## config.mk

```make
export PLATFORM = ihp-sg13g2
export DESIGN_NAME = wb_uart_fifo
export DESIGN_NICKNAME = d
export VERILOG_FILES = /design/src/rtl/wb_uart_fifo.sv
export SDC_FILE = /design/constraint.sdc
export NUM_CORES = 1
export LEC_CHECK = 0
export BUFFER_PORTS_ARGS = -buffer_cell sg13g2_buf_4
export CAP_MARGIN = 5
export CORE_MARGIN = 22
export CORE_UTILIZATION = 45
export CTS_CLUSTER_SIZE = 5
export DETAILED_ROUTE_END_ITERATION = 10
export PLACE_DENSITY = 0.77
export SYNTH_ARGS = -nofsm -noshare
export SYNTH_HDL_FRONTEND = slang
export SYNTH_SLANG_ARGS = --single-unit
```

## constraint.sdc

```tcl
create_clock -name wb_clk_i -period 3.5 [get_ports wb_clk_i]
set_clock_uncertainty 0.15 [all_clocks]
set_input_delay 0.35 -clock wb_clk_i [delete_from_list [all_inputs] [get_ports wb_clk_i]]
set_output_delay 0.35 -clock wb_clk_i [all_outputs]
set_load 0.05 [all_outputs]
```

## src/rtl/wb_uart_fifo.sv

```systemverilog
// wb_uart_fifo - Wishbone B4 pipelined slave UART with TX/RX FIFOs, a runtime
// baud divider and sticky error flags.
//
// Ports
//   wb_clk_i, wb_rst_i        clock, asynchronous active-high reset
//   wb_cyc_i, wb_stb_i        bus request (accepted when both high)
//   wb_we_i, wb_adr_i[1:0]    write enable, register select
//   wb_dat_i[31:0]            write data
//   wb_dat_o[31:0]            read data, valid with wb_ack_o
//   wb_stall_o                tied low
//   wb_ack_o                  one pulse, one cycle after each accepted request
//   uart_rx                   asynchronous serial input, idle high
//   uart_tx                   serial output, idle high
//
// Registers
//   0 DATA     W: push to TX FIFO   R: pop RX FIFO (0 when empty)
//   1 STATUS   R: {rx_perr, frm_err, rx_ovf, tx_ovf, tx_busy, tx_full, rx_empty};
//              a read clears bits 6..3
//   2 DIVIDER  R/W, 16-bit clocks per bit, clamped to >= 2, applied per frame
//   3          reads 0
//
// Build option: define WB_UART_PARITY_EN to add an even-parity bit to every
// frame (generated on TX, checked on RX into rx_perr).
//
// TX FSM
//   state     | meaning
//   TX_IDLE   | line high, waiting for TX FIFO data
//   TX_START  | start bit (low)
//   TX_DATA   | DATA_BITS payload bits, LSB first
//   TX_PARITY | even-parity bit (parity build only)
//   TX_STOP   | stop bit (high); chains straight to TX_START if data queued
// RX FSM
//   state     | meaning
//   RX_IDLE   | waiting for a falling edge on the synchronised line
//   RX_START  | half-bit wait, then confirm start bit still low
//   RX_DATA   | sample payload bits mid-bit
//   RX_PARITY | sample parity bit (parity build only)
//   RX_STOP   | sample stop bit, push byte or flag framing error

module wb_uart_fifo_buf #(
  parameter int WIDTH = 8,
  parameter int DEPTH = 16
) (
  input  logic             clk,
  input  logic             rst,
  input  logic             push,
  input  logic             pop,
  input  logic [WIDTH-1:0] din,
  output logic [WIDTH-1:0] dout,
  output logic             empty,
  output logic             full
);
  localparam int AW = $clog2(DEPTH);
  localparam logic [AW:0] FULL_CNT = (AW+1)'(DEPTH);

  logic [WIDTH-1:0] mem [DEPTH];
  logic [AW-1:0]    wr_ptr, rd_ptr;
  logic [AW:0]      count;
  logic             do_push, do_pop;

  assign empty   = (count == '0);
  assign full    = (count == FULL_CNT);
  assign do_pop  = pop & ~empty;
  // A pop in the same cycle frees a slot, so a push to a full FIFO still lands.
  assign do_push = push & (~full | do_pop);
  assign dout    = mem[rd_ptr];

  always_ff @(posedge clk) begin
    if (do_push) mem[wr_ptr] <= din;
  end

  always_ff @(posedge clk or posedge rst) begin
    if (rst) begin
      wr_ptr <= '0;
      rd_ptr <= '0;
      count  <= '0;
    end else begin
      if (do_push) wr_ptr <= wr_ptr + 1'b1;
      if (do_pop)  rd_ptr <= rd_ptr + 1'b1;
      if (do_push && !do_pop)      count <= count + 1'b1;
      else if (!do_push && do_pop) count <= count - 1'b1;
    end
  end
endmodule

module wb_uart_fifo #(
  parameter int TICKS_PER_BAUD = 3,
  parameter int DATA_BITS      = 8,
  parameter int FIFO_DEPTH     = 16
) (
  input  logic        wb_clk_i,
  input  logic        wb_rst_i,
  input  logic        wb_cyc_i,
  input  logic        wb_stb_i,
  input  logic        wb_we_i,
  input  logic [1:0]  wb_adr_i,
  input  logic [31:0] wb_dat_i,
  output logic [31:0] wb_dat_o,
  output logic        wb_stall_o,
  output logic        wb_ack_o,
  input  logic        uart_rx,
  output logic        uart_tx
);
  localparam logic [1:0] ADR_DATA   = 2'd0;
  localparam logic [1:0] ADR_STATUS = 2'd1;
  localparam logic [1:0] ADR_DIV    = 2'd2;

  localparam logic [2:0] TX_IDLE   = 3'd0;
  localparam logic [2:0] TX_START  = 3'd1;
  localparam logic [2:0] TX_DATA   = 3'd2;
  localparam logic [2:0] TX_PARITY = 3'd3;
  localparam logic [2:0] TX_STOP   = 3'd4;

  localparam logic [2:0] RX_IDLE   = 3'd0;
  localparam logic [2:0] RX_START  = 3'd1;
  localparam logic [2:0] RX_DATA   = 3'd2;
  localparam logic [2:0] RX_PARITY = 3'd3;
  localparam logic [2:0] RX_STOP   = 3'd4;

  localparam logic [2:0] LAST_BIT = 3'(DATA_BITS - 1);

  logic                 req, bus_wr, bus_rd, stat_rd;
  logic [15:0]          div;
  logic                 tx_ovf, rx_ovf, frm_err, rx_perr;
  logic [6:0]           status;
  logic                 unused_bits;

  logic                 txf_push, txf_pop, txf_empty, txf_full;
  logic [DATA_BITS-1:0] txf_dout;
  logic                 rxf_push, rxf_pop, rxf_empty, rxf_full;
  logic [DATA_BITS-1:0] rxf_dout;

  logic [2:0]           tx_state, tx_bit;
  logic [15:0]          tx_cnt, tx_div;
  logic [DATA_BITS-1:0] tx_sh;
  logic                 tx_par, tx_line, tx_load, tx_busy;

  logic [2:0]           rx_state, rx_bit;
  logic [15:0]          rx_cnt, rx_div;
  logic [DATA_BITS-1:0] rx_sh;
  logic                 rx_s1, rx_s2, rx_d;
  logic                 rx_stop_smp, rx_frm_set, rx_perr_set;
`ifdef WB_UART_PARITY_EN
  logic                 rx_par_bad;
`endif

  assign wb_stall_o  = 1'b0;
  assign unused_bits = ^wb_dat_i[31:16];

  assign req      = wb_cyc_i & wb_stb_i;
  assign bus_wr   = req & wb_we_i;
  assign bus_rd   = req & ~wb_we_i;
  assign stat_rd  = bus_rd & (wb_adr_i == ADR_STATUS);
  assign txf_push = bus_wr & (wb_adr_i == ADR_DATA);
  assign rxf_pop  = bus_rd & (wb_adr_i == ADR_DATA);

  assign tx_busy = (tx_state != TX_IDLE);
  assign status  = {rx_perr, frm_err, rx_ovf, tx_ovf, tx_busy, txf_full, rxf_empty};

  wb_uart_fifo_buf #(.WIDTH(DATA_BITS), .DEPTH(FIFO_DEPTH)) u_tx_fifo (
    .clk(wb_clk_i), .rst(wb_rst_i), .push(txf_push), .pop(txf_pop),
    .din(wb_dat_i[DATA_BITS-1:0]), .dout(txf_dout), .empty(txf_empty), .full(txf_full)
  );

  wb_uart_fifo_buf #(.WIDTH(DATA_BITS), .DEPTH(FIFO_DEPTH)) u_rx_fifo (
    .clk(wb_clk_i), .rst(wb_rst_i), .push(rxf_push), .pop(rxf_pop),
    .din(rx_sh), .dout(rxf_dout), .empty(rxf_empty), .full(rxf_full)
  );

  always_ff @(posedge wb_clk_i or posedge wb_rst_i) begin
    if (wb_rst_i) begin
      wb_ack_o <= 1'b0;
      wb_dat_o <= '0;
      div      <= 16'(TICKS_PER_BAUD);
    end else begin
      wb_ack_o <= req;
      wb_dat_o <= '0;
      if (bus_rd) begin
        case (wb_adr_i)
          ADR_DATA:   wb_dat_o <= rxf_empty ? 32'd0 : 32'(rxf_dout);
          ADR_STATUS: wb_dat_o <= {25'd0, status};
          ADR_DIV:    wb_dat_o <= {16'd0, div};
          default:    wb_dat_o <= '0;
        endcase
      end
      if (bus_wr && wb_adr_i == ADR_DIV)
        div <= (wb_dat_i[15:0] < 16'd2) ? 16'd2 : wb_dat_i[15:0];
    end
  end

  // Sticky flags: a new event in the same cycle as a STATUS read survives it.
  always_ff @(posedge wb_clk_i or posedge wb_rst_i) begin
    if (wb_rst_i) begin
      tx_ovf  <= 1'b0;
      rx_ovf  <= 1'b0;
      frm_err <= 1'b0;
      rx_perr <= 1'b0;
    end else begin
      tx_ovf  <= (tx_ovf  & ~stat_rd) | (txf_push & txf_full & ~txf_pop);
      rx_ovf  <= (rx_ovf  & ~stat_rd) | (rxf_push & rxf_full & ~rxf_pop);
      frm_err <= (frm_err & ~stat_rd) | rx_frm_set;
      rx_perr <= (rx_perr & ~stat_rd) | rx_perr_set;
    end
  end

  // ---------------- transmitter ----------------
  // Divider is captured when a frame is loaded so a DIVIDER write never
  // stretches or shortens a frame already on the wire.
  assign tx_load = ~txf_empty &
                   ((tx_state == TX_IDLE) || (tx_state == TX_STOP && tx_cnt == '0));
  assign txf_pop = tx_load;
  assign uart_tx = tx_line;

  always_ff @(posedge wb_clk_i or posedge wb_rst_i) begin
    if (wb_rst_i) begin
      tx_state <= TX_IDLE;
      tx_cnt   <= '0;
      tx_div   <= '0;
      tx_sh    <= '0;
      tx_bit   <= '0;
      tx_par   <= 1'b0;
      tx_line  <= 1'b1;
    end else if (tx_load) begin
      tx_state <= TX_START;
      tx_sh    <= txf_dout;
      tx_par   <= ^txf_dout;
      tx_div   <= div;
      tx_cnt   <= div - 16'd1;
      tx_line  <= 1'b0;
    end else if (tx_state != TX_IDLE) begin
      if (tx_cnt != '0) begin
        tx_cnt <= tx_cnt - 16'd1;
      end else begin
        tx_cnt <= tx_div - 16'd1;
        case (tx_state)
          TX_START: begin
            tx_state <= TX_DATA;
            tx_bit   <= '0;
            tx_line  <= tx_sh[0];
          end
          TX_DATA: begin
            if (tx_bit == LAST_BIT) begin
`ifdef WB_UART_PARITY_EN
              tx_state <= TX_PARITY;
              tx_line  <= tx_par;
`else
              tx_state <= TX_STOP;
              tx_line  <= 1'b1;
`endif
            end else begin
              tx_bit  <= tx_bit + 3'd1;
              tx_sh   <= tx_sh >> 1;
              tx_line <= tx_sh[1];
            end
          end
          TX_PARITY: begin
            tx_state <= TX_STOP;
            tx_line  <= 1'b1;
          end
          default: begin
            tx_state <= TX_IDLE;
            tx_line  <= 1'b1;
          end
        endcase
      end
    end
  end

  // ---------------- receiver ----------------
  always_ff @(posedge wb_clk_i or posedge wb_rst_i) begin
    if (wb_rst_i) begin
      rx_s1 <= 1'b1;
      rx_s2 <= 1'b1;
      rx_d  <= 1'b1;
    end else begin
      rx_s1 <= uart_rx;
      rx_s2 <= rx_s1;
      rx_d  <= rx_s2;
    end
  end

  assign rx_stop_smp = (rx_state == RX_STOP) && (rx_cnt == '0);
  assign rxf_push    = rx_stop_smp & rx_s2;
  assign rx_frm_set  = rx_stop_smp & ~rx_s2;
`ifdef WB_UART_PARITY_EN
  assign rx_perr_set = rxf_push & rx_par_bad;
`else
  assign rx_perr_set = 1'b0;
`endif

  always_ff @(posedge wb_clk_i or posedge wb_rst_i) begin
    if (wb_rst_i) begin
      rx_state <= RX_IDLE;
      rx_cnt   <= '0;
      rx_div   <= '0;
      rx_sh    <= '0;
      rx_bit   <= '0;
`ifdef WB_UART_PARITY_EN
      rx_par_bad <= 1'b0;
`endif
    end else begin
      case (rx_state)
        RX_IDLE: begin
          // First counter expiry lands in the middle of the start bit.
          if (rx_d && !rx_s2) begin
            rx_state <= RX_START;
            rx_div   <= div;
            rx_cnt   <= (div >> 1) - 16'd1;
          end
        end
        default: begin
          if (rx_cnt != '0) begin
            rx_cnt <= rx_cnt - 16'd1;
          end else begin
            rx_cnt <= rx_div - 16'd1;
            case (rx_state)
              RX_START: begin
                if (rx_s2) rx_state <= RX_IDLE;
                else begin
                  rx_state <= RX_DATA;
                  rx_bit   <= '0;
                end
              end
              RX_DATA: begin
                rx_sh <= {rx_s2, rx_sh[DATA_BITS-1:1]};
                if (rx_bit == LAST_BIT) begin
`ifdef WB_UART_PARITY_EN
                  rx_state <= RX_PARITY;
`else
                  rx_state <= RX_STOP;
`endif
                end else begin
                  rx_bit <= rx_bit + 3'd1;
                end
              end
              RX_PARITY: begin
`ifdef WB_UART_PARITY_EN
                rx_par_bad <= (^rx_sh) ^ rx_s2;
`endif
                rx_state <= RX_STOP;
              end
              default: rx_state <= RX_IDLE;
            endcase
          end
        end
      endcase
    end
  end
endmodule
```

; Word-level counts from Yosys, hierarchy flattened
; Memories as Yosys holds them, arrays and structs flattened.
; Cells that the tools add are included.
[totals]
mem_bits_rw = 256
regBits = 175
output_inout_bits = 35
inputBits = 40
elab_cells = 189
memories = 2
[mem_list]
columns = memory, depth, word_bits, read_ports, rd_ports_with_merged_regs, wr, line_no
row1 = u_rx_fifo.mem, 16, 8, 1, 0, 1, 56  ; logic [WIDTH-1:0] mem [DEPTH];
row2 = u_tx_fifo.mem, 16, 8, 1, 0, 1, 56
[op_classes]
eq_ne = 23
bitwise = 38
add_sub_neg = 16
magnitude_cmp = 1
n_reduce_logical = 38
muxes = 44
[op_table]
columns = cell, count
row1 = 16-bit 2-to-1 mux, 7
row2 = 16-bit by 1-bit subtractor with 16-bit output (second input constant), 5
row3 = 8-bit 2-to-1 mux, 6
row4 = 16-bit one-hot mux with 3 select lines, 1
row5 = 3-bit 2-to-1 mux, 11
row6 = 16-bit logical NOT, 2
row7 = 32-bit 2-to-1 mux, 1
row8 = 16-bit nonzero test, 2
row9 = 1-bit bitwise AND, 21
row10 = 5-bit 2-to-1 mux, 4
row11 = 3-bit one-hot mux with 3 select lines, 2
row12 = 4-bit by 1-bit adder with 4-bit output (second input constant), 4
row13 = 16-bit by 2-bit less-than comparator with 1-bit output (second input constant), 1
row14 = 15-bit by 1-bit subtractor with 16-bit output (second input constant), 1
row15 = 3-bit by 2-bit equality test with 1-bit output (second input constant), 4
row16 = 3-bit equality test (second input constant), 4
row17 = 2-bit != test (second input constant), 6
row18 = 1-bit NOT, 12
row19 = 3-bit one-hot mux with 2 select lines, 2
row20 = 2-bit nonzero test, 6
row21 = 5-bit by 1-bit adder with 5-bit output (second input constant), 2
row22 = 5-bit equality test (second input constant), 2
row23 = 5-bit logical NOT, 2
row24 = 5-bit AND reduction, 2
row25 = 21 further kinds, 50

; Logic depth before layout (Yosys ltp)
; Gate-level depths: netlist of run 1.
[logic_depth]
depth_word = 11
ltp_mapped = 15
mapped_depth_nobuf = 9

; Cells and area by module
; A second synthesis of run 1 with hierarchy kept.
[hier_totals]
cells_unflattened = 1743
hier_area_um2 = 38311.8
[by_module_without_submodules]
columns = mod, cells_each, area_per_inst_um2, seq_area_each_um2, instances
row1 = wb_uart_fifo_buf, 477, 12540.9, 6907.4, 2
row2 = wb_uart_fifo, 789, 13229.9, 6515.5, 1

; Worst setup path before layout of run 1
; No wires, ideal clock.
[synth_path]
path_type = reg2reg
from = reg rx_cnt[3]
to = mem u_rx_fifo.mem[1][0]
required_ns = 3.228
slack_ns = 1.459
path_buffers = 6
setup_time_ns = 0.122
arrival_time_ns = 1.769
period_less_slack_ns = 2.041
path_stages_with_launch = 16
path_cell_list = dfrbpq_1 -> buf_4 -> nor4_1 -> nand4_1 -> buf_4 -> nor2_2 -> and4_1 -> buf_2 -> nor2b_1 -> buf_4 -> nand2_1 -> or2_1 -> buf_2 -> nor3_1 -> buf_4 -> mux2_1
[synth_between]
elab_chain_cells = 6
[synth_lines]
columns = item, line_no
row1 = start: declaration, 139  ; logic [15:0] rx_cnt, rx_div;
row2 = start signal: assignment, 308  ; rx_cnt <= (div >> 1) - 16'd1;
row3 = start signal: assignment, 313  ; rx_cnt <= rx_cnt - 16'd1;
row4 = start signal: assignment, 315  ; rx_cnt <= rx_div - 16'd1;
row5 = 16-bit logical NOT, 282  ; assign rx_stop_smp = (rx_state == RX_STOP) && (rx_cnt == '0);
row6 = 1-bit logical AND, 282
row7 = 1-bit bitwise AND, 283  ; assign rxf_push = rx_stop_smp & rx_s2;
row8 = 1-bit bitwise AND, 65  ; assign do_push = push & (~full | do_pop);
row9 = 1-bit 2-to-1 mux, 69  ; if (do_push) mem[wr_ptr] <= din;
row10 = 1-bit 2-to-1 mux (not written as such), 69
row11 = end: declaration, 56
; No other way between the ends.

; Final worst setup path of run 1
[layout_path]
from = reg tx_cnt[12]
to = reg tx_cnt[15]
[layout_between]
elab_chain_cells = 5
elab_cells_between_ends = 10
classes_between = add/sub (1) / mux (3) / bitwise (1) / reduce/logical (5)
[layout_lines]
columns = item, line_no
row1 = start: declaration, 134  ; logic [15:0] tx_cnt, tx_div;
row2 = start signal: assignment, 228  ; tx_cnt <= div - 16'd1;
row3 = start signal: assignment, 232  ; tx_cnt <= tx_cnt - 16'd1;
row4 = start signal: assignment, 234  ; tx_cnt <= tx_div - 16'd1;
row5 = branches (longest 5 deep; another with 16-bit by 1-bit subtractor with 16-bit output), -
; Several ways; the timed one is not identified. The select of a mux whose other input is x is not followed.
; A chain may end at the register's enable or synchronous reset.

==> summary.txt, run 1 <==
Status
  – Outcome: finished, violations left
  – Failing checks: max-fanout violations

Worst setup path
  – Critical Path Source Type: flip-flop
  – Critical path class: reg2reg
  – CP max FO: 7
  – WP data required: around 3500 ps
  – Endpoint class of the critical path: flip-flop
  – Worst Path Arrival: 2800 ps

Routing
  – DR WL/cell: about 32 um
  – Vias: about 13000
  – Vias per cell: around 6.5
  – Drt first pass iters: 4
  – Initial DRC count: between 600 and 700
  – DRT antenna net count: 0
  – Drt drc: 0
  – Post-Route WL: approximately 64000 um

Floorplanning
  – I/O pins: 75
  – Tap Count: 0
  – Die area: around 110000 um2
  – Chip height: 328.3 um
  – Starting Density: a little under half
  – Die width: between 300 and 400 um
  – Floorplan row count: 75
  – Core Region: a little over 80000 um2

Power
  – Combinational Power Share: 15.1%
  – P_int: 13.51 mW
  – Leakage: ~2700 nW
  – Flop pwr share: between 40 and 50%
  – Pwr per Cell Area: ~390 nW/um2
  – Power share of the clock group: between 30 and 40%
  – Sw Share: around a fifth
  – VDD IR max: slightly above 0.003 V
  – P_sw: between 3 and 4 mW

GRT
  – Global-route wire length before repair: 99090 um
  – Largest net degree at the start of global routing: 17
  – Vias in the first global route: 13612
  – GRT Util Overall: between 7 and 8%
  – GRT overflow: 0
  – Initial antenna violation count: 0

Cells and area
  – Leading cell types in the layout, fill and taps excluded: dfrbpq_1, mux2_1, tiehi, buf_1, buf_16
  – Finished layout cell area: 43430 um2
  – P&R area growth vs syn: 19.37%
  – Commonest non-fill, non-tap cell in the layout: dfrbpq_1
  – N_diodes: 0
  – Share of layout cells above drive strength 1: around 8.4%
  – Fin nets: around 2000
  – # fillers: roughly 4000

STA
  – Setup TNS: 0 ps
  – Hold Violations, Final: 0
  – Worst Tran Pin Value: between 600 and 700 ps
  – Final setup violation count: 0
  – RSZ-0062 raised after global routing: no
  – Final slew viol count: 0
  – Tcrit/Tclk final: 78.95%
  – Post-layout min period: approximately 2800 ps
  – Max-fanout violation count: 1
  – Fmax: around 360 MHz
  – Max_slew headroom: between 70 and 80%

Yosys
  – Syn Area/Cell: ~22 um2
  – Number of synthesized register bits: 415
  – Post-synthesis cell count: 1637
  – Top FF cell, synth: dfrbpq_1
  – Warnings from Yosys: 1
  – Post-synth cell types: 35
  – Post-Synthesis Cell Area: around 36000 um2
  – Sequential area share after synthesis: roughly 56%

Clock tree
  – Worst-Skew Late Latency: about 330 ps
  – Setup Buffers After CTS: 0
  – TritonCTS clock tree: done
  – CTS Root Cell: buf_16
  – Clock sinks: between 400 and 500
  – Clock Tree Buf Depth: 3
  – H-tree depth: 4
  – TritonCTS Buffers: 100
  – Clock slew at reported path FFs: roughly 20 ps

Flow run
  – Max_cap viols: 0

Placed design
  – Final Wtd Congestion: between 0.4 and 0.5
  – Dpl hpwl: around 45000 um
  – DP Area: ~38000 um2
  – IO buf count: between 40 and 50

Min path
  – Hold Crit Class: reg2reg
==> Yosys cell counts (all sizes together), types with 2 or more instances <==
| master | count | area share (%) |
|---|---|---|
| a21o | 12 | 0.42 |
| a21oi | 68 | 1.7 |
| a221oi | 6 | 0.24 |
| a22oi | 19 | 0.57 |
| and2 | 34 | 0.85 |
| and3 | 4 | 0.14 |
| and4 | 5 | 0.20 |
| buf | 209 | 4.7 |
| dfrbpq | 415 | 56 |
| inv | 38 | 0.57 |
| mux2 | 295 | 15 |
| mux4 | 80 | 8.4 |
| nand2 | 97 | 1.9 |
| nand2b | 20 | 0.50 |
| nand3 | 23 | 0.57 |
| nand3b | 3 | 0.10 |
| nand4 | 16 | 0.48 |
| nor2 | 75 | 1.5 |
| nor2b | 18 | 0.45 |
| nor3 | 33 | 0.94 |
| nor4 | 14 | 0.57 |
| o21ai | 90 | 2.2 |
| or2 | 9 | 0.22 |
| or3 | 2 | 0.070 |
| or4 | 2 | 0.080 |
| xnor2 | 29 | 1.2 |
| xor2 | 19 | 0.76 |
==> path summary, 6_finish.rpt <==
kind,slack (ps),to,start,cells after the start
setup / recovery,740,tx_cnt[15],tx_cnt[12],10
hold / removal,50,rx_s2,rx_s1,0
setup reg to reg,740,tx_cnt[15],tx_cnt[12],10
hold reg to reg,50,rx_s2,rx_s1,0
max in group asynchronous,1930,wb_dat_o[9],wb_rst_i,6
min in group asynchronous,370,rx_ovf,wb_rst_i,2
==> power by group through the flow <==
stage	clock network, mW	logic, mW	registers, mW
2_1_floorplan	0	2.32	7.57
3_3_place_gp	0	2.45	7.78
3_5_place_dp	0	2.50	7.80
4_1_cts	6.47	2.52	7.77
5_1_grt	6.65	2.71	7.82
6_report	6.44	2.54	7.77
==> repair_timing <==
action	4_1_cts	5_1_grt
setup endpoints to repair	0	0
hold endpoints to repair	1	0
resized for setup	0	0
hold buffers	1	0
==> final cells by class <==
cell class	instances	area, um2	area share (%)
clock buffers	113	5126	11.80
inverters	38	206.8	0.4763
multi-input cells	973	14110	32.49
flip-flops and latches	415	20330	46.81
tie cells	273	1981	4.562
repair buffers	188	1675	3.856
==> critical path: stages (launching register included) <==
cell and delay, ps:
dfrbpq_1 180, nor3_1 210, nand4_1 320, o21ai_1 370, nand4_1 230, a221oi_1 380, nand4_1 180, buf_1 200
nor4_2 190, xnor2_1 110, o21ai_1 90
==> logic make-up (layout without fill, tap and decap cells) <==
family | Yosys count | after routing | synth area share (%)
compound gates | 195 | 195 | 5.165
xor+xnor | 48 | 48 | 1.915
buf+inv | 247 | 339 | 5.291
flops | 415 | 415 | 55.88
mux | 375 | 375 | 23.09
other cells | 2 | 273 | 0.03990
simple gates | 355 | 355 | 8.618
==> metal layers <==
metal	up-vias	wire length, um	track usage (%)
Metal1	6567	-	-
Metal2	6099	35310	19.98
Metal3	297	26560	11.73
Metal4	2	1896	0.2105
Metal5	-	4	0
==> metrics by stage <==
step	power [mW]	hold slack, ps	utilization [%]	setup slack [ps]	std cells
floorplan	9.891	33.58	-	85.82	1908
global placement	10.23	50.80	47.53	786.8	1886
detailed placement	10.30	51.88	47.53	669.4	1886
CTS	16.76	21.08	53.91	736.5	2000
global route	17.18	16.31	53.91	408.7	2000
finish	16.75	51.45	53.91	736.7	2000
==> sequential cells by signal (all words and copies together), names as in the netlist, 5 cells and up <==
| signal | count |
|---|---|
| wb_dat_o | 16 |
| u_rx_fifo.mem | 128 |
| rx_div | 16 |
| u_tx_fifo.count | 5 |
| div | 16 |
| rx_sh | 8 |
| rx_cnt | 16 |
| tx_cnt | 16 |
| u_rx_fifo.count | 5 |
| tx_sh | 8 |
| u_tx_fifo.mem | 128 |
| tx_div | 16 |
Power figures use the tool's default switching activity.
==> run 2: changes to the inputs <==
Settings changed: PLACE_DENSITY 0.77 to 0.74.
Clock period 3.5 ns to 2.8 ns, I/O delays scaled along.
==> run 2 against run 1 <==
  * The run still ends with max-fanout violations unresolved
  * Total power is 25% higher
  * Flip-flop and latch count stayed put
  * Sequential share of layout area is 0.51 points lower
  * Critical endpoint is now u_rx_fifo.mem[3][6]
  * Largest power group unchanged
==> summary.txt, run 2 (synthesis results as in run 1) <==
Power
  – Sw Share: about a fifth
  – Total power: approximately 21 mW
  – P_sw: 4.044 mW
  – Power share of the clock group: between 30% and 40%
  – Flop pwr share: 46.4%
  – Combinational Power Share: 15.1%
  – VDD IR max: about 0.0061 V
  – Leakage: around 2600 nW
  – Pwr per Cell Area: roughly 480 nW/um2
  – P_int: 16.90 mW

Cells and area
  – Share of layout cells above drive strength 1: just under 9%
  – Top Registers: u_rx_fifo.mem: 128 flops, u_tx_fifo.mem: 128 flops
  – Final non-filler cell total: between 2000 and 2500
  – Fin nets: 2072
  – Commonest non-fill, non-tap cell in the layout: dfrbpq_1
  – Leading cell types in the layout, fill and taps excluded: dfrbpq_1, mux2_1, tiehi, buf_1, buf_16
  – P&R area growth vs syn: 20.68%
  – N_diodes: 0
  – Finished layout cell area: approximately 44000 um2

Routing
  – DR WL/cell: a little over 30 um
  – Initial DRC count: 521
  – DRT antenna net count: 0
  – Drt first pass iters: 5
  – Vias: 12909
  – Vias per cell: 6.319
  – Drt drc: 0
  – Post-Route WL: around 64000 um

STA
  – Final setup violation count: 0
  – Max-fanout violation count: 1
  – Worst Tran Pin Value: slightly above 500 ps
  – Setup TNS: 0 ps
  – RSZ-0062 raised after global routing: no
  – Final setup margin: ~330 ps
  – Fmax: 404.1 MHz
  – Final slew viol count: 0
  – Max_slew headroom: around four fifths
  – Tcrit/Tclk final: 88.38%
  – Post-layout min period: ~2500 ps
  – Hold Violations, Final: 0

GRT
  – Global-route wire length before repair: slightly below 100000 um
  – GRT overflow: 0
  – Initial antenna violation count: 0
  – Largest net degree at the start of global routing: 17
  – GRT Util Overall: under 10%
  – Vias in the first global route: 13757

Worst setup path
  – Flop2flop setup slack: approximately 330 ps
  – Worst Path Arrival: 2520 ps
  – WP data required: 2850 ps
  – Critical path class: reg2reg
  – Critical Path Source Type: flip-flop
  – Reg2reg path depth: 9
  – FF-to-FF Start: rx_cnt[3]
  – End of the worst register-to-register path: u_rx_fifo.mem[3][6]
  – CP max FO: 8
  – Endpoint class of the critical path: flip-flop

Clock tree
  – Setup Buffers After CTS: 0
  – TritonCTS Buffers: 100
  – Clock Tree Buf Depth: 3
  – CTS Root Cell: buf_16
  – H-tree depth: 4
  – # hold bufs at CTS: 16
  – Clock slew at reported path FFs: 20 ps
  – Clock sinks: around 420
  – Worst-Skew Late Latency: ~320 ps
  – Post-cts resize count: 0
  – TritonCTS clock tree: done

Min path
  – Hold Crit Class: reg2reg
  – Hold endpoint: rx_s2
  – Hold path start: rx_s1
  – WHS Path Cells: 0

Floorplanning
  – Floorplan row count: between 70 and 80
  – Die width: ~330 um
  – Chip height: roughly 330 um
  – Starting Density: 45.16%
  – Tap Count: 0
  – Core Region: around 80000 um2
  – Die area: between 100000 and 150000 um2
  – I/O pins: 75

Placed design
  – DP Area: approximately 39000 um2
  – Dpl hpwl: about 47000 um
  – Final Wtd Congestion: roughly 0.48
  – Dpl cells: 1914
  – Pre-CTS setup slack: between 300 and 400 ps
  – IO buf count: 41

Status
  – Outcome: finished, violations left
  – Failing checks: max-fanout violations

Flow run
  – Max_cap viols: 0
## run 2: changes by cell type in the layout (fill, tap and decap cells not counted), sizes merged
cell	delta
buf	+28
dlygate4sd3	+15
## run 2: cell type report
class | instances | area (um2)
Fill cell | 3970 | 36650
Sequential cell | 415 | 20330
Multi-Input combinational cell | 973 | 14110
Clock buffer | 113 | 5126
Timing Repair Buffer | 231 | 2148
Tie cell | 273 | 1981
Inverter | 38 | 208.7
## run 2: metrics by stage
step	hold WS [ps]	utilization, %
4_1_cts	9.840	54.50
2_1_floorplan	33.58	-
3_5_place_dp	40.51	47.82
5_1_grt	10.11	54.50
3_3_place_gp	40.05	47.82
6_report	44.12	54.50
## run 2: critical path: stages, from the launching register on
cell,delay [ps]
dfrbpq_1,220
nor4_1,190
nand4_1,240
nor2_2,100
and4_1,230
nor2b_1,230
nand3_1,310
nor3_1,160
buf_1,290
mux2_1,230
## run 2: worst max-delay path by stage
stage,from,end,slack (ps),depth (start not counted)
after global placement,rx_cnt[9],u_rx_fifo.mem[3][3],420,9
after global routing,rx_cnt[3],u_rx_fifo.mem[3][6],120,9
after detailed placement,rx_cnt[3],u_rx_fifo.mem[3][6],360,9
after floorplan,rx_cnt[3],u_rx_fifo.mem[1][0],760,15
after CTS,rx_cnt[3],u_rx_fifo.mem[3][6],320,9
final,rx_cnt[3],u_rx_fifo.mem[3][6],330,9
## run 2: routing by layer
layer   vias up  wire, um  GRT usage [%]
Metal1     6675         -              -
Metal4        0      1466        0.08738
Metal5        -         0              0
Metal3      239     26980          11.85
Metal2     5995     35170          20.05
## run 2: power groups by stage
| stage | Combinational, mW | Clock, mW | Sequential [mW] |
|---|---|---|---|
| after floorplan | 2.90 | 0 | 9.45 |
| after global placement | 3.07 | 0 | 9.74 |
| after detailed placement | 3.12 | 0 | 9.76 |
| after CTS | 3.15 | 8.09 | 9.71 |
| after global routing | 3.40 | 8.35 | 9.79 |
| final | 3.16 | 8.06 | 9.72 |
==> run 3: changes to the inputs <==
Settings changed: ABC_AREA set to 1.
==> run 3 against run 2 <==
  * The run still ends with max-fanout violations unresolved
  * Largest cell class unchanged
  * Synthesized area shrank 0.90%
  * Critical endpoint is now u_rx_fifo.mem[7][2]
  * Sequential share of layout area shrank 0.14 points
  * Largest power group unchanged
  * Highest routed layer is now Metal5
  * Synthesized cell count grew 39%
  * Clock power is essentially flat
  * Register-to-register slack lost 140 ps
==> summary.txt, run 3 <==
STA
  – Final setup violation count: 0
  – Post-layout min period: between 2000 and 3000 ps
  – Setup TNS: 0 ps
  – Tcrit/Tclk final: a little over nine tenths
  – Final hold slack: ~66 ps
  – Max_slew headroom: between 70% and 80%
  – Max-fanout violation count: 1
  – Hold Violations, Final: 0
  – Fmax: ~380 MHz
  – RSZ-0062 raised after global routing: no
  – Final setup margin: 168.0 ps
  – Worst Tran Pin Value: between 500 and 600 ps
  – Final slew viol count: 0

Floorplanning
  – Floorplan row count: 74
  – Tap Count: 0
  – Core Region: between 70000 and 80000 um2
  – Die width: between 300 and 400 um
  – Starting Density: between 40% and 50%
  – Chip height: between 300 and 400 um
  – Die area: between 100000 and 150000 um2
  – I/O pins: 75

Placed design
  – Pre-CTS setup slack: around 220 ps
  – Dpl cells: ~2600
  – Dpl hpwl: around 51000 um
  – IO buf count: ~40
  – DP Area: 38700 um2
  – Final Wtd Congestion: just over 0.5

Yosys
  – Post-Synthesis Cell Area: about 36000 um2
  – Post-synth top area cell: dfrbpq_1
  – Warnings from Yosys: 1
  – Syn Area/Cell: about 16 um2
  – Commonest cells in the netlist: dfrbpq_1, nand2_1, o21ai_1
  – Sequential area share after synthesis: 56.39%
  – Post-synth cell types: 36
  – Yosys top cell area share: around 56%
  – Number of synthesized register bits: between 400 and 500
  – Post-synthesis cell count: ~2300
  – Area contributors post-synth: dfrbpq_1, o21ai_1, nand2_1
  – Top FF cell, synth: dfrbpq_1
  – Count leader, synth: dfrbpq_1

Worst setup path
  – Critical path class: in2reg
  – Worst path slowest cell: dlygate4sd3_1
  – Crit path cell chain: dlygate4sd3_1 > buf_4 > nand2_1 > nor2_1 > inv_1 > nor3_1 > nor3_1 > nor3_1 > buf_2 > nand2_1 > nor3_1 > nand2_2 > buf_1 > nand2_1 > o21ai_1
  – Largest delay contributor family on the critical path: simple AND/OR/NAND/NOR gates
  – Buffers plus inverters on the worst setup path: 5
  – Critical Path Source Type: primary input
  – Reg2reg path depth: 16
  – CP max FO: 8
  – Cell repeated most along the worst path: nor3_1
  – Endpoint class of the critical path: flip-flop
  – Crit. path cell count: 15
  – Max stage delay on crit path: about 350 ps
  – Worst Path Arrival: roughly 2700 ps
  – WP data required: about 2800 ps

Min path
  – Hold Crit Class: in2reg
  – WHS Path Cells: 3

Clock tree
  – Worst-Skew Late Latency: around 330 ps
  – Clock sinks: slightly above 400
  – TritonCTS Buffers: 100
  – Clock Tree Buf Depth: 3
  – CTS Root Cell: buf_16
  – Clock slew at reported path FFs: approximately 20 ps
  – H-tree depth: 4
  – TritonCTS clock tree: done

Cells and area
  – Final non-filler cell total: between 2000 and 3000
  – Top Registers: u_rx_fifo.mem: 128 flops, u_tx_fifo.mem: 128 flops
  – Share of layout cells above drive strength 1: about 7.4%
  – Commonest non-fill, non-tap cell in the layout: dfrbpq_1
  – Final Util: a little under three fifths
  – P&R area growth vs syn: 22.16%
  – N_diodes: 0
  – Area of the multi-input gates: between 10000 and 15000 um2
  – Fin nets: ~2800
  – Leading cell types in the layout, fill and taps excluded: dfrbpq_1, nand2_1, o21ai_1, tiehi, buf_1
  – # fillers: 4093
  – Finished layout cell area: ~44000 um2
  – Register Area: just over 20000 um2

Routing
  – Vias: approximately 17000
  – DRT antenna net count: 0
  – DR WL/cell: approximately 26 um
  – Drt first pass iters: 4
  – Initial DRC count: approximately 920
  – Drt drc: 0
  – Post-Route WL: 69940 um
  – Vias per cell: between 6 and 7

Power
  – Power share of the clock group: a little under two fifths
  – Pwr per Cell Area: around 490 nW/um2
  – Total power: approximately 21 mW
  – Flop pwr share: a little under half
  – P_int: roughly 16 mW
  – Leakage: between 2000 and 3000 nW
  – P_sw: between 5 and 6 mW
  – VDD IR max: around 0.011 V
  – Sw Share: 23.36%
  – Combinational Power Share: between 10% and 20%

GRT
  – Global-route wire length before repair: 109400 um
  – GRT overflow: 0
  – GRT Util Overall: between 8 and 9%
  – Initial antenna violation count: 0
  – Vias in the first global route: approximately 17000
  – Largest net degree at the start of global routing: 17

Status
  – Failing checks: max-fanout violations
  – Outcome: finished, violations left

Flow run
  – Max_cap viols: 0
run 3: metal layers:
metal | vias to the layer above | share of wire, % | track usage [%] | routed length [um]
Metal5 | - | 0.034 | 0 | 24
Metal4 | 6 | 3.8 | 0.1557 | 2641
Metal3 | 425 | 43 | 13.17 | 29820
Metal2 | 7634 | 54 | 21.55 | 37460
Metal1 | 8516 | - | - | -
run 3: layout make-up:
type / instances / area share, %
Clock buffer: 113 / 11.64
Inverter: 175 / 2.171
Multi-Input combinational cell: 1487 / 30.00
Sequential cell: 415 / 46.16
Tie cell: 273 / 4.498
Timing Repair Buffer: 275 / 5.537
run 3: kinds of logic after synthesis:
group	synth area share, %
multiplexers	0.1006
AND/OR/NAND/NOR	19.76
AO/OA/AOI/OAI	15.80
XOR/XNOR	0.9662
other	0.04026
buffers and inverters	6.940
flip-flops	56.39
run 3: worst paths after layout:
| kind | start | endpoint | slack, ps |
|---|---|---|---|
| worst min register to register | rx_s1 | rx_s2 | 90 |
| worst max-delay path | wb_cyc_i | u_rx_fifo.mem[7][2] | 170 |
| min in group asynchronous | wb_rst_i | rx_cnt[2] | 110 |
| worst min-delay path | wb_dat_i[7] | u_tx_fifo.mem[9][7] | 70 |
| max in group asynchronous | wb_rst_i | u_tx_fifo.wr_ptr[1] | 1590 |
| worst max register to register | u_tx_fifo.count[0] | tx_cnt[15] | 190 |
run 3: what timing repair did:
item | in CTS | in global routing
endpoints found under the setup margin | 0 | 5
setup buffers | 0 | 2
hold endpoints to repair | 11 | 0
gates resized for setup | 0 | 1
hold buffers | 12 | 0
run 3: power groups by stage:
stage                     clock (mW)  combinational [mW]  sequential (mW)
after detailed placement           0                3.57             9.77
final                           8.05                3.69             9.73
after CTS                       8.07                3.63             9.72
after floorplan                    0                2.74             9.62
after global placement             0                3.45             9.74
after global routing            8.32                4.12             9.79
run 3: worst min-delay path, cell delays in order:
cell	delay, ps
buf_4	60
inv_1	80
o21ai_1	90
